## src/rtl/amp_pkg.sv

```systemverilog
// Shared definitions for the amplitude producer/consumer pair (amp_envelope, amp_limiter).
// Holds the word width, default tuning values and the sample magnitude helper.
package amp_pkg;

    localparam int AMP_W = 16;

    localparam int DEF_DECIM        = 4;
    localparam int DEF_ATTACK_SHIFT = 0;
    localparam int DEF_HOLD_SAMPLES = 8;
    localparam int DEF_DECAY_SHIFT  = 4;
    localparam int DEF_CLIP_LEVEL   = 32000;

    typedef enum logic [1:0] {
        ENV_ATTACK,
        ENV_HOLD,
        ENV_DECAY
    } env_mode_e;

    // Magnitude of a two's-complement sample as an unsigned word. The result is
    // at most 2**(AMP_W-1), which always fits, so -32768 maps to 32768 unchanged.
    function automatic logic [AMP_W-1:0] abs_sat(input logic signed [AMP_W-1:0] x);
        logic [AMP_W:0] wide;
        wide = x[AMP_W-1] ? ((AMP_W+1)'(0) - {x[AMP_W-1], x}) : {1'b0, x};
        return wide[AMP_W-1:0];
    endfunction

endpackage

```

## src/rtl/env_tracker.sv

```systemverilog
// Peak envelope follower: attack toward larger magnitudes, hold for a number of
// samples after the last peak, then decay geometrically (never below the input).
module env_tracker
    import amp_pkg::*;
#(
    parameter int ATTACK_SHIFT = DEF_ATTACK_SHIFT,
    parameter int HOLD_SAMPLES = DEF_HOLD_SAMPLES,
    parameter int DECAY_SHIFT  = DEF_DECAY_SHIFT
) (
    input  logic             clk,
    input  logic             rst,
    input  logic             en,
    input  logic [AMP_W-1:0] mag,
    output logic [AMP_W-1:0] env
);

    localparam logic [15:0] HOLD_LOAD = 16'(HOLD_SAMPLES);

    logic [15:0]    hold_cnt;
    logic [15:0]    hold_next;
    logic [AMP_W:0] env_next;
    logic [AMP_W:0] mag_w;
    logic [AMP_W:0] env_w;
    logic [AMP_W:0] attack_step;
    logic [AMP_W:0] decay_step;
    logic [AMP_W:0] decay_cand;
    env_mode_e      mode;

    assign mag_w = {1'b0, mag};
    assign env_w = {1'b0, env};

    // abs == env is not a new peak, so it falls through to hold/decay.
    always_comb begin
        if (mag_w > env_w)
            mode = ENV_ATTACK;
        else if (hold_cnt != '0)
            mode = ENV_HOLD;
        else
            mode = ENV_DECAY;
    end

    // NOTE: every variable written here gets a value on every path first, so no latch is inferred.
    always_comb begin
        attack_step = (mag_w - env_w) >> ATTACK_SHIFT;
        if (attack_step == '0)
            attack_step = (AMP_W+1)'(1);

        decay_step = env_w >> DECAY_SHIFT;
        if (decay_step == '0)
            decay_step = (AMP_W+1)'(1);
        decay_cand = env_w - decay_step;

        env_next  = env_w;
        hold_next = hold_cnt;
        unique case (mode)
            ENV_ATTACK: begin
                env_next  = env_w + attack_step;
                hold_next = HOLD_LOAD;
            end
            ENV_HOLD: begin
                hold_next = hold_cnt - 16'd1;
            end
            ENV_DECAY: begin
                // Floor at the current magnitude; also catches env=0 wrapping below zero.
                if (decay_step > env_w || decay_cand < mag_w)
                    env_next = mag_w;
                else
                    env_next = decay_cand;
            end
            default: begin
                env_next  = env_w;
                hold_next = hold_cnt;
            end
        endcase
    end

    // NOTE: sequential state uses non-blocking assignments so every register samples pre-edge values.
    always_ff @(posedge clk or posedge rst) begin
        if (rst) begin
            env      <= '0;
            hold_cnt <= '0;
        end else if (en) begin
            env      <= env_next[AMP_W-1:0];
            hold_cnt <= hold_next;
        end
    end

endmodule

```

## src/rtl/amp_envelope.sv

```systemverilog
// Sample magnitude, clip detection and envelope decimation feeding amp_limiter:
// one amplitude word with a single-cycle valid strobe per DECIM accepted samples.
module amp_envelope
    import amp_pkg::*;
#(
    parameter int DECIM        = DEF_DECIM,
    parameter int ATTACK_SHIFT = DEF_ATTACK_SHIFT,
    parameter int HOLD_SAMPLES = DEF_HOLD_SAMPLES,
    parameter int DECAY_SHIFT  = DEF_DECAY_SHIFT,
    parameter int CLIP_LEVEL   = DEF_CLIP_LEVEL
) (
    input  logic             clk,
    input  logic             rst,
    input  logic             sample_valid,
    input  logic [AMP_W-1:0] sample,
    output logic [AMP_W-1:0] amplitude,
    output logic             valid,
    output logic             clip
);

    localparam int                 DEC_W    = (DECIM > 2) ? $clog2(DECIM) : 1;
    localparam logic [DEC_W-1:0]   DEC_LAST = DEC_W'(DECIM - 1);
    localparam logic [AMP_W:0]     CLIP_W   = (AMP_W+1)'(CLIP_LEVEL);

    logic [AMP_W-1:0] mag;
    logic [AMP_W-1:0] env;
    logic [DEC_W-1:0] dec_cnt;
    logic             pending;
    logic             block_end;

    assign mag       = abs_sat($signed(sample));
    assign block_end = sample_valid && (dec_cnt == DEC_LAST);

    env_tracker #(
        .ATTACK_SHIFT (ATTACK_SHIFT),
        .HOLD_SAMPLES (HOLD_SAMPLES),
        .DECAY_SHIFT  (DECAY_SHIFT)
    ) u_env_tracker (
        .clk (clk),
        .rst (rst),
        .en  (sample_valid),
        .mag (mag),
        .env (env)
    );

    always_ff @(posedge clk or posedge rst) begin
        if (rst) begin
            dec_cnt <= '0;
        end else if (sample_valid) begin
            dec_cnt <= block_end ? '0 : dec_cnt + DEC_W'(1);
        end
    end

    // The strobe lands one edge after the block's last sample, so amplitude
    // captures env including that sample even if a new sample updates env now.
    always_ff @(posedge clk or posedge rst) begin
        if (rst) begin
            pending   <= 1'b0;
            valid     <= 1'b0;
            amplitude <= '0;
        end else begin
            pending <= block_end;
            valid   <= pending;
            if (pending)
                amplitude <= env;
        end
    end

    always_ff @(posedge clk or posedge rst) begin
        if (rst)
            clip <= 1'b0;
        else
            clip <= sample_valid && ({1'b0, mag} >= CLIP_W);
    end

endmodule
```

## config.mk

```make
export PLATFORM = asap7
export DESIGN_NAME = amp_envelope
export DESIGN_NICKNAME = d
export VERILOG_FILES = /design/src/rtl/amp_pkg.sv /design/src/rtl/env_tracker.sv /design/src/rtl/amp_envelope.sv
export SDC_FILE = /design/constraint.sdc
export NUM_CORES = 1
export LEC_CHECK = 0
export ABC_AREA = 0
export BUFFER_PORTS_ARGS = -buffer_cell BUFx2_ASAP7_75t_R
export CAP_MARGIN = 15
export CORE_UTILIZATION = 57
export CORNER = TC
export DETAILED_ROUTE_END_ITERATION = 6
export GPL_ROUTABILITY_DRIVEN = 0
export HOLD_SLACK_MARGIN = 15.0
export PLACE_DENSITY = 0.8
export SYNTH_ARGS = -nofsm -noshare
export SYNTH_HDL_FRONTEND = slang
export SYNTH_HIERARCHICAL = 1
export SYNTH_MINIMUM_KEEP_SIZE = 0
export SYNTH_SLANG_ARGS = --single-unit
```

## constraint.sdc

```tcl
# times in ps, capacitances in fF
create_clock -name clk -period 680 [get_ports clk]
set_input_delay 136 -clock clk [delete_from_list [all_inputs] [get_ports clk]]
set_output_delay 136 -clock clk [all_outputs]
set_load 0.5 [all_outputs]
```

==> impl_metrics.env, run 1 <==
export IMPL_outcome="finished clean"
export IMPL_rrSetupSlack_ps=50
export IMPL_portBuffers=36
export IMPL_syn_area_um2=99.6
export IMPL_overflow=0
export IMPL_synth_seq_area_share=0.202
export IMPL_clock_sinks=53
export IMPL_p_per_area_nw_per_um2=3200
export IMPL_wl_per_cell_um=2.17
export IMPL_nets=960
export IMPL_ys_ff_latch=53
export IMPL_crit_path_start_kind="input port"
export IMPL_diodes=0
export IMPL_cts_made_buffers=5
export IMPL_synth_compound_area_frac=0.309
export IMPL_core_um2=171
export IMPL_synth_area_leader_cell="DFFASRHQNx1"
export IMPL_syn_inst=795
export IMPL_hold_start="u_env_tracker/hold_cnt[2]"
export IMPL_synthesis_yosys_warnings=33
export IMPL_hp_class="reg2reg"
export IMPL_synth_fa_ha_area_frac=0.0272
export IMPL_die_area_um2=231
export IMPL_synth_xor_area_share=0.144
export IMPL_tritoncts="built"
export IMPL_tightestPinTransition_ps=200
export IMPL_synth_simple_area_share=0.231
export IMPL_drv_slew=0
export IMPL_drive_gt1_frac=0.488
export IMPL_avgSynthCellArea_um2=0.125
export IMPL_drt_initial_drc_count=162
export IMPL_vdd_drop_max_mv=1.27
export IMPL_setup_viol=0
export IMPL_setup_tns_ps=0
export IMPL_drt_wl_total_mm=2.25
export IMPL_synth_comb_area_leader="compound AO/OA/AOI/OAI gates"
export IMPL_cts_resized=0
export IMPL_initial_core_util=0.583
export IMPL_cts_hold_buffers=0
export IMPL_synthFlopType="DFFASRHQNx1"
export IMPL_max_freq_mhz=1500
export IMPL_p_leak_nw=105
export IMPL_grt_pass1_vias=7077
export IMPL_cts_root_buf="BUFx4"
export IMPL_synth_top_cell_area_share=0.202
export IMPL_fin_hold_ws_ps=67.3
export IMPL_ctsHtreeMaxLevel=2
export IMPL_relSlewSlack=0.376
export IMPL_hold_violations=0
export IMPL_fillers=903
export IMPL_cp_end_kind="register"
export IMPL_cts_clk_slew_worst_paths_ps=31
export IMPL_ant_nets=0
export IMPL_yosysMostFrequentCell="AO21x1"
export IMPL_clockBufferDepth=2
export IMPL_grt_max_degree=33
export IMPL_fp_dieH_um=15.2
export IMPL_clk_latency_ps=61
export IMPL_cts_setup_buffers=0
export IMPL_synthDistinctLibCells=52
export IMPL_num_rows=48
export IMPL_dieWidth_um=15.2
export IMPL_crit_arrival_ps=709
export IMPL_route_vias_total=7933
export IMPL_grt_pass1_wl_mm=3.55
export IMPL_rsz0062_at_grt="false"
export IMPL_route_detailed_drc=0
export IMPL_grt_total_usage=0.119
export IMPL_multi_input_area_um2=71.0
export IMPL_synth_common_cells="77 x AO21x1, 65 x INVx1, 59 x AND2x2"
export IMPL_clock_skew_ps=5.11
export IMPL_area_growth_pct=13.3
export IMPL_critPathKind="in2reg"
export IMPL_fin_util=0.660
export IMPL_synth_area_top_cells="DFFASRHQNx1 20%, XNOR2x2 9.3%, AO21x1 6.8%, AND2x2 5.2%, OA21x2 4.7%"
export IMPL_cp_max_fo=5
export IMPL_vias_per_cell=7.66
export IMPL_critPathLaunch="sample[0]"
export IMPL_reg2reg_from="u_env_tracker/env[10]"
export IMPL_dr_pass1_iters=4
export IMPL_seq_area_um2=20.1
export IMPL_num_io_pins=37
export IMPL_drv_cap=0
export IMPL_required_ps=724
export IMPL_synth_async_reset_ratio=1.00
export IMPL_finalCritPeriodShare=0.978
export IMPL_fin_crit_ps=665
export IMPL_p_total_uw=361
export IMPL_place_hpwl_mm=1.82
final timing paths:
path	to	depth (start not counted)
worst max-delay path	u_env_tracker/env[14]	16
worst min-delay path	u_env_tracker/hold_cnt[2]	2
worst max register to register	u_env_tracker/env[0]	15
worst min register to register	u_env_tracker/hold_cnt[2]	2
max in group asynchronous	amplitude[7]	2
min in group asynchronous	u_env_tracker/env[1]	3
layer usage:
layer / vias to the layer above / wire length (µm) / share of wire / global-route usage
M1: 3010 / - / - / -
M2: 4340 / 771 / 0.34 / 0.274
M3: 538 / 1170 / 0.52 / 0.262
M4: 45 / 261 / 0.12 / 0.0179
M5: 0 / 42 / 0.019 / 0.0173
M6: 0 / 0 / 0 / 0
M7: - / 0 / 0 / 0
report_power, final:
group | total (mW) | leakage, nW | switching [mW] | internal, mW
sequential | 0.117 | 9.54 | 0.0115 | 0.105
combinational | 0.191 | 93.9 | 0.0848 | 0.107
clock | 0.0528 | 1.12 | 0.0315 | 0.0213
critical path: stages:
cell     delay, ps
BUFx2           17
BUFx3           20
NAND2x2         12
XNOR2x2         38
FAx1            38
FAx1           156
OAI21x1         33
AOI21x1         22
OR3x1           30
AND5x1          45
OA21x2          29
OA211x2         30
OA31x2          27
XNOR2x2         35
AOI22x1         13
OA21x2          24
cell usage in the layout, fill, tap and decap left out, types with 13 or more instances in the layout:
cell / n
AND2x2: 58
AND3x1: 29
AO21x1: 77
BUFx2: 36
BUFx3: 100
DFFASRHQNx1: 53
INVx1: 65
MAJx2: 16
NAND2x1: 35
NOR2x1: 25
OA211x2: 36
OA21x2: 46
OA31x2: 13
OAI21x1: 15
OR2x2: 27
OR3x1: 26
TIEHIx1: 53
XNOR2x2: 58
XOR2x2: 24
cell families after synthesis:
| logic type | count (synthesis) |
|---|---|
| other cells | 2 |
| xor+xnor | 89 |
| compound gates | 257 |
| buf+inv | 129 |
| simple gates | 246 |
| flops | 53 |
| fa+ha+maj | 19 |
state kept, by name (all words and copies together) (netlist names):
register and count:
dec_cnt 2, u_env_tracker/env 16, clip 1, u_env_tracker/hold_cnt 16, amplitude 16, pending 1
valid 1
final cells by class:
cell class	count	share of cell area
clock buffer	6	0.00634
clock inverter	2	0.00349
inverter	74	0.0306
multi-input combinational	611	0.630
sequential	53	0.178
tap	96	0.0248
tie	53	0.0206
timing repair buffer	140	0.106
metrics by stage:
stage | std cells | area [µm²] | setup WS, ps
4_1_cts | 1035 | 113 | 19.5
3_3_place_gp | 1027 | 112 | -35.1
5_1_grt | 1035 | 113 | 0.633
2_1_floorplan | 846 | 103 | -19.4
6_report | 1035 | 113 | 15.0
3_5_place_dp | 1027 | 112 | -49.0
(Power assumes the default switching activity.)
==> run 2, diff against run 1 <==
CORE_ASPECT_RATIO = 2   (was not set)
==> run 2 against run 1 <==
Count of clock-buffer cells in the layout did not move. Final cell count rose by 5.3%. Flip-flop and latch count did not move. Critical endpoint is now u_env_tracker/hold_cnt[5]. Critical path depth rose by 1. Final area rose by 2.2%. Hold slack got worse by 0.28 ps. Power barely moved.
==> impl_metrics.env, run 2 (synthesis results as in run 1) <==
export IMPL_cts_hold_buffers=0
export IMPL_tritoncts="built"
export IMPL_clockBufferDepth=2
export IMPL_cp_end_kind="register"
export IMPL_setup_viol=0
export IMPL_ant_nets=0
export IMPL_top_regs="amplitude x16, u_env_tracker/env x16, u_env_tracker/hold_cnt x16"
export IMPL_finalCritPeriodShare=0.967
export IMPL_required_ps=723
export IMPL_clock_sinks=53
export IMPL_fp_dieH_um=20.7
export IMPL_dp_cells=1080
export IMPL_crit_path_start_kind="input port"
export IMPL_relSlewSlack=0.442
export IMPL_route_detailed_drc=0
export IMPL_outcome="finished clean"
export IMPL_clk_latency_ps=61
export IMPL_drt_wl_total_mm=2.26
export IMPL_fin_hold_ws_ps=67.0
export IMPL_vias_per_cell=7.14
export IMPL_cp_max_fo=11
export IMPL_initial_core_util=0.584
export IMPL_drv_cap=0
export IMPL_grt_pass1_wl_mm=3.51
export IMPL_die_area_um2=235
export IMPL_fin_util=0.676
export IMPL_p_leak_nw=107
export IMPL_p_per_area_nw_per_um2=3140
export IMPL_layout_commonest_cell="BUFx3"
export IMPL_overflow=0
export IMPL_vdd_drop_max_mv=1.58
export IMPL_grt_max_degree=33
export IMPL_grt_pass1_vias=7403
export IMPL_tightestPinTransition_ps=178
export IMPL_core_um2=171
export IMPL_rsz0062_at_grt="false"
export IMPL_dieWidth_um=11.3
export IMPL_clock_skew_ps=4.64
export IMPL_area_growth_pct=15.7
export IMPL_num_rows=68
export IMPL_multi_input_area_um2=71.0
export IMPL_drv_slew=0
export IMPL_final_cell_mix="111 x BUFx3, 77 x AO21x1, 65 x INVx1"
export IMPL_max_freq_mhz=1520
export IMPL_cts_made_buffers=5
export IMPL_route_vias_total=7779
export IMPL_diodes=0
export IMPL_p_total_uw=362
export IMPL_portBuffers=36
export IMPL_dr_pass1_iters=4
export IMPL_fillers=938
export IMPL_drive_gt1_frac=0.496
export IMPL_grt_total_usage=0.118
export IMPL_crit_arrival_ps=701
export IMPL_rrSetupSlack_ps=37
export IMPL_num_io_pins=37
export IMPL_fin_cells=1090
export IMPL_cts_clk_slew_worst_paths_ps=28
export IMPL_wl_per_cell_um=2.07
export IMPL_place_hpwl_mm=1.88
export IMPL_seq_area_um2=20.1
export IMPL_cts_root_buf="BUFx4"
export IMPL_drt_initial_drc_count=141
export IMPL_fin_crit_ps=658
export IMPL_nets=975
export IMPL_critPathKind="in2reg"
export IMPL_hp_class="reg2reg"
export IMPL_ctsHtreeMaxLevel=2
export IMPL_hold_violations=0
-- run 2: cell types whose count changed in the layout (fill, tap and decap cells not counted), sizes merged --
cell / before / now
INV: 75 / 76
CKINVDC: 1 / 0
BUF: 146 / 161
-- run 2: final cells by class --
type                    count  share of cell area
repair buffers            155               0.117
tie cells                  53              0.0201
inverters                  74              0.0300
multi-input cells         611               0.617
flip-flops and latches     53               0.174
well taps                 136              0.0344
clock inverters             2             0.00139
clock buffers               6             0.00595
-- run 2: critical path, stage by stage --
cell,delay (ps)
BUFx2,23
OR4x1,57
OA31x2,34
AO21x1,24
XOR2x2,36
XNOR2x2,35
OR5x1,48
OR4x1,55
OA21x2,31
AND2x2,22
MAJx2,26
AO21x1,42
OR3x2,46
AND2x4,29
BUFx3,24
OAI21x1,7
AO21x1,20
-- run 2: power breakdown --
group	total [mW]	switching, mW	leakage, nW	internal (mW)
Combinational	0.195	0.0846	96.6	0.110
Sequential	0.117	0.0112	9.54	0.105
Clock	0.0500	0.0303	1.01	0.0197
Total	0.362	0.126	107	0.235
-- run 2: worst paths after layout --
| path | cells after the start | endpoint | from |
|---|---|---|---|
| max in group asynchronous | 2 | dec_cnt[0] | rst |
| worst max register to register | 15 | u_env_tracker/env[0] | u_env_tracker/env[0] |
| min in group asynchronous | 3 | u_env_tracker/env[0] | rst |
| worst max-delay path | 17 | u_env_tracker/hold_cnt[5] | sample[0] |
| worst min register to register | 3 | dec_cnt[1] | dec_cnt[1] |
| worst min-delay path | 3 | dec_cnt[1] | dec_cnt[1] |
-- run 2: timing repair --
action / CTS / global route
setup endpoints to repair: 0 / 3
setup buffers: 0 / 2
gates resized for setup: 0 / 0
-- run 2: metrics by stage --
stage,setup slack (ps),area (µm²),TNS (ps)
final,22.2,115,0
after global routing,6.89,115,0
after CTS,5.51,115,0
after detailed placement,-44.9,114,-1005
after global placement,-40.6,114,-880
after floorplan,-19.4,103,-232
-- run 2: layer usage --
layer,share of wire,GRT usage,vias up,wire length [µm]
M7,0,0,-,0
M6,0,0,0,0
M5,0.053,0.0484,0,119
M4,0.059,0.0135,56,132
M3,0.61,0.299,384,1370
M2,0.28,0.197,4301,629
M1,-,-,3038,-
==> run 3, diff against run 2 <==
ABC_AREA = 1   (was 0)
CELL_PAD_IN_SITES_DETAIL_PLACEMENT = 0   (was not set)
CELL_PAD_IN_SITES_GLOBAL_PLACEMENT = 2   (was not set)
CORE_UTILIZATION = 37   (was 57)
CTS_CLUSTER_SIZE = 28   (was not set)
PLACE_DENSITY = not set   (was 0.8)
PLACE_DENSITY_LB_ADDON = 0.1   (was not set)
==> run 3 against run 2 <==
Via count is 0.51% higher. Final cell count is 16% higher. Register-to-register slack better by 26 ps. Hold slack worse by 11 ps. First-iteration DRC count is 52% lower. Non-clock buffer count is 77 lower. Sequential share of layout area is 1.0 points lower. Fmax is 5.0% higher. Core utilization is 26 points lower. Flip-flop and latch count stayed put. Setup slack better by 31 ps. Critical endpoint is now u_env_tracker/env[2]. Largest cell class unchanged.
==> impl_metrics.env, run 3 <==
export IMPL_grt_total_usage=0.0922
export IMPL_drive_gt1_frac=0.268
export IMPL_max_freq_mhz=1600
export IMPL_cts_made_buffers=5
export IMPL_syn_area_um2=111
export IMPL_dr_pass1_iters=3
export IMPL_hold_violations=0
export IMPL_cts_hold_buffers=0
export IMPL_cts_resized=0
export IMPL_tightestPinTransition_ps=169
export IMPL_synth_area_leader_cell="DFFASRHQNx1"
export IMPL_clockBufferDepth=2
export IMPL_fin_cells=1266
export IMPL_wl_per_cell_um=2.19
export IMPL_drt_initial_drc_count=68
export IMPL_synth_common_cells="153 x INVx1, 138 x NOR2x1, 122 x NAND2x1"
export IMPL_synth_area_top_cells="DFFASRHQNx1 18%, NOR2x1 11%, NAND2x1 9.6%, AOI21x1 9.0%, XOR2x2 7.7%"
export IMPL_wl_m3_mm=1.75
export IMPL_nets=1107
export IMPL_required_ps=713
export IMPL_hp_class="reg2reg"
export IMPL_initial_core_util=0.374
export IMPL_cts_setup_buffers=0
export IMPL_ant_nets=0
export IMPL_setup_viol=0
export IMPL_synthFlopType="DFFASRHQNx1"
export IMPL_die_area_um2=377
export IMPL_synth_seq_area_share=0.181
export IMPL_synthesis_yosys_warnings=33
export IMPL_fin_hold_ws_ps=56.3
export IMPL_core_um2=297
export IMPL_final_cell_mix="153 x INVx1, 138 x NOR2x1, 122 x NAND2x1"
export IMPL_outcome="finished clean"
export IMPL_drv_slew=0
export IMPL_clock_skew_ps=3.45
export IMPL_synth_async_reset_ratio=1.00
export IMPL_clock_sinks=53
export IMPL_rsz0062_at_grt="false"
export IMPL_cp_end_kind="register"
export IMPL_num_rows=90
export IMPL_cts_root_buf="BUFx8"
export IMPL_place_hpwl_mm=2.43
export IMPL_post_place_ws_ps=-1.58
export IMPL_drt_wl_total_mm=2.77
export IMPL_layout_commonest_cell="INVx1"
export IMPL_diodes=0
export IMPL_dieWidth_um=14.2
export IMPL_route_vias_total=7819
export IMPL_wirelength_m2_um=924
export IMPL_grt_pass1_vias=7787
export IMPL_top_regs="amplitude x16, u_env_tracker/env x16, u_env_tracker/hold_cnt x16"
export IMPL_vias_per_cell=6.18
export IMPL_grt_pass1_wl_mm=4.22
export IMPL_fin_util=0.412
export IMPL_yosysMostFrequentCell="INVx1"
export IMPL_num_io_pins=37
export IMPL_fin_crit_ps=626
export IMPL_fillers=1747
export IMPL_tritoncts="built"
export IMPL_relSlewSlack=0.471
export IMPL_ys_ff_latch=53
export IMPL_cts_clk_slew_worst_paths_ps=19
export IMPL_crit_arrival_ps=660
export IMPL_avgSynthCellArea_um2=0.113
export IMPL_clk_latency_ps=51
export IMPL_area_growth_pct=10.3
export IMPL_crit_path_start_kind="input port"
export IMPL_portBuffers=36
export IMPL_worst_slack_ps=53.6
export IMPL_drv_cap=0
export IMPL_synthDistinctLibCells=40
export IMPL_overflow=0
export IMPL_ctsHtreeMaxLevel=2
export IMPL_syn_inst=983
export IMPL_route_detailed_drc=0
export IMPL_cp_max_fo=29
export IMPL_fp_dieH_um=26.5
export IMPL_grt_max_degree=34
export IMPL_synth_top_cell_area_share=0.181
export IMPL_m4RoutedLength_um=68
export IMPL_finalCritPeriodShare=0.921
export IMPL_dp_cells=1258
export IMPL_critPathKind="in2reg"
run 3: changes by cell type in the layout (fill, tap and decap cells not counted), moves of 22 or more:
cell,previous run,this run
NOR2x1,25,138
INVx1,65,153
NAND2x1,35,122
AOI21x1,12,86
BUFx3,111,39
OAI21x1,15,59
XNOR2x2,58,18
OA211x2,36,0
XOR2x2,24,53
NAND3x1,3,28
NAND2x2,1,25
OR2x2,27,4
AND2x2,58,36
run 3: final timing paths:
check                                           from  slack [ps]                   endpoint  cells past startpoint
min in group asynchronous                        rst         115       u_env_tracker/env[1]                      3
max                                        sample[0]          54       u_env_tracker/env[2]                     20
min                        u_env_tracker/hold_cnt[1]          56  u_env_tracker/hold_cnt[1]                      1
max reg2reg                    u_env_tracker/env[13]          63       u_env_tracker/env[3]                     23
min reg2reg                u_env_tracker/hold_cnt[1]          56  u_env_tracker/hold_cnt[1]                      1
max in group asynchronous                        rst         522  u_env_tracker/hold_cnt[2]                      3
run 3: metrics by stage:
| stage | cell area, µm² | TNS (ps) |
|---|---|---|
| finish | 122 | 0 |
| CTS | 122 | 0 |
| global placement | 121 | 0 |
| global route | 122 | 0 |
| floorplan | 113 | 0 |
| detailed placement | 121 | -5.78 |
run 3: routing by layer:
metal  global-route usage  share of wire
M2                  0.166           0.33
M3                  0.245           0.63
M4                0.00732          0.025
M5                 0.0134         0.0090
M6                      0              0
M7                      0              0
run 3: kinds of logic (layout without fill, tap and decap cells):
| group | Yosys count | count (layout) | synth area share |
|---|---|---|---|
| fa+ha+maj | 7 | 7 | 0.0103 |
| xor+xnor | 72 | 72 | 0.104 |
| compound gates | 249 | 249 | 0.244 |
| simple gates | 397 | 397 | 0.356 |
| buf+inv | 203 | 255 | 0.103 |
| other cells | 2 | 53 | 0.000789 |
| flops | 53 | 53 | 0.181 |
run 3: cell type report:
| type | instances | area, µm² | area share |
|---|---|---|---|
| tie cells | 53 | 2.32 | 0.0190 |
| clock buffers | 6 | 1.05 | 0.00858 |
| flip-flops and latches | 53 | 20.1 | 0.164 |
| repair buffers | 78 | 6.47 | 0.0529 |
| inverters | 169 | 7.73 | 0.0632 |
| multi-input cells | 725 | 79.3 | 0.648 |
| well taps | 180 | 5.25 | 0.0429 |
| clock inverters | 2 | 0.160 | 0.00131 |
run 3: critical path: stages:
cell,delay [ps]
BUFx2,21
NOR2x2,22
NOR2x1,18
AO22x1,42
FAx1,41
FAx1,41
NOR2x1,21
OAI21x1,20
NAND3x1,27
NOR2x1,19
OA21x2,27
OA21x2,25
OA21x2,26
INVx1,12
AND3x2,38
NOR2x2,14
NOR2x1,15
BUFx6f,33
NOR2x1,23
AOI21x1,15
Power of run 3 is left out: the tool's default activity adds up to more than one toggle a clock period on the data nets, which glitch-free logic cannot reach.
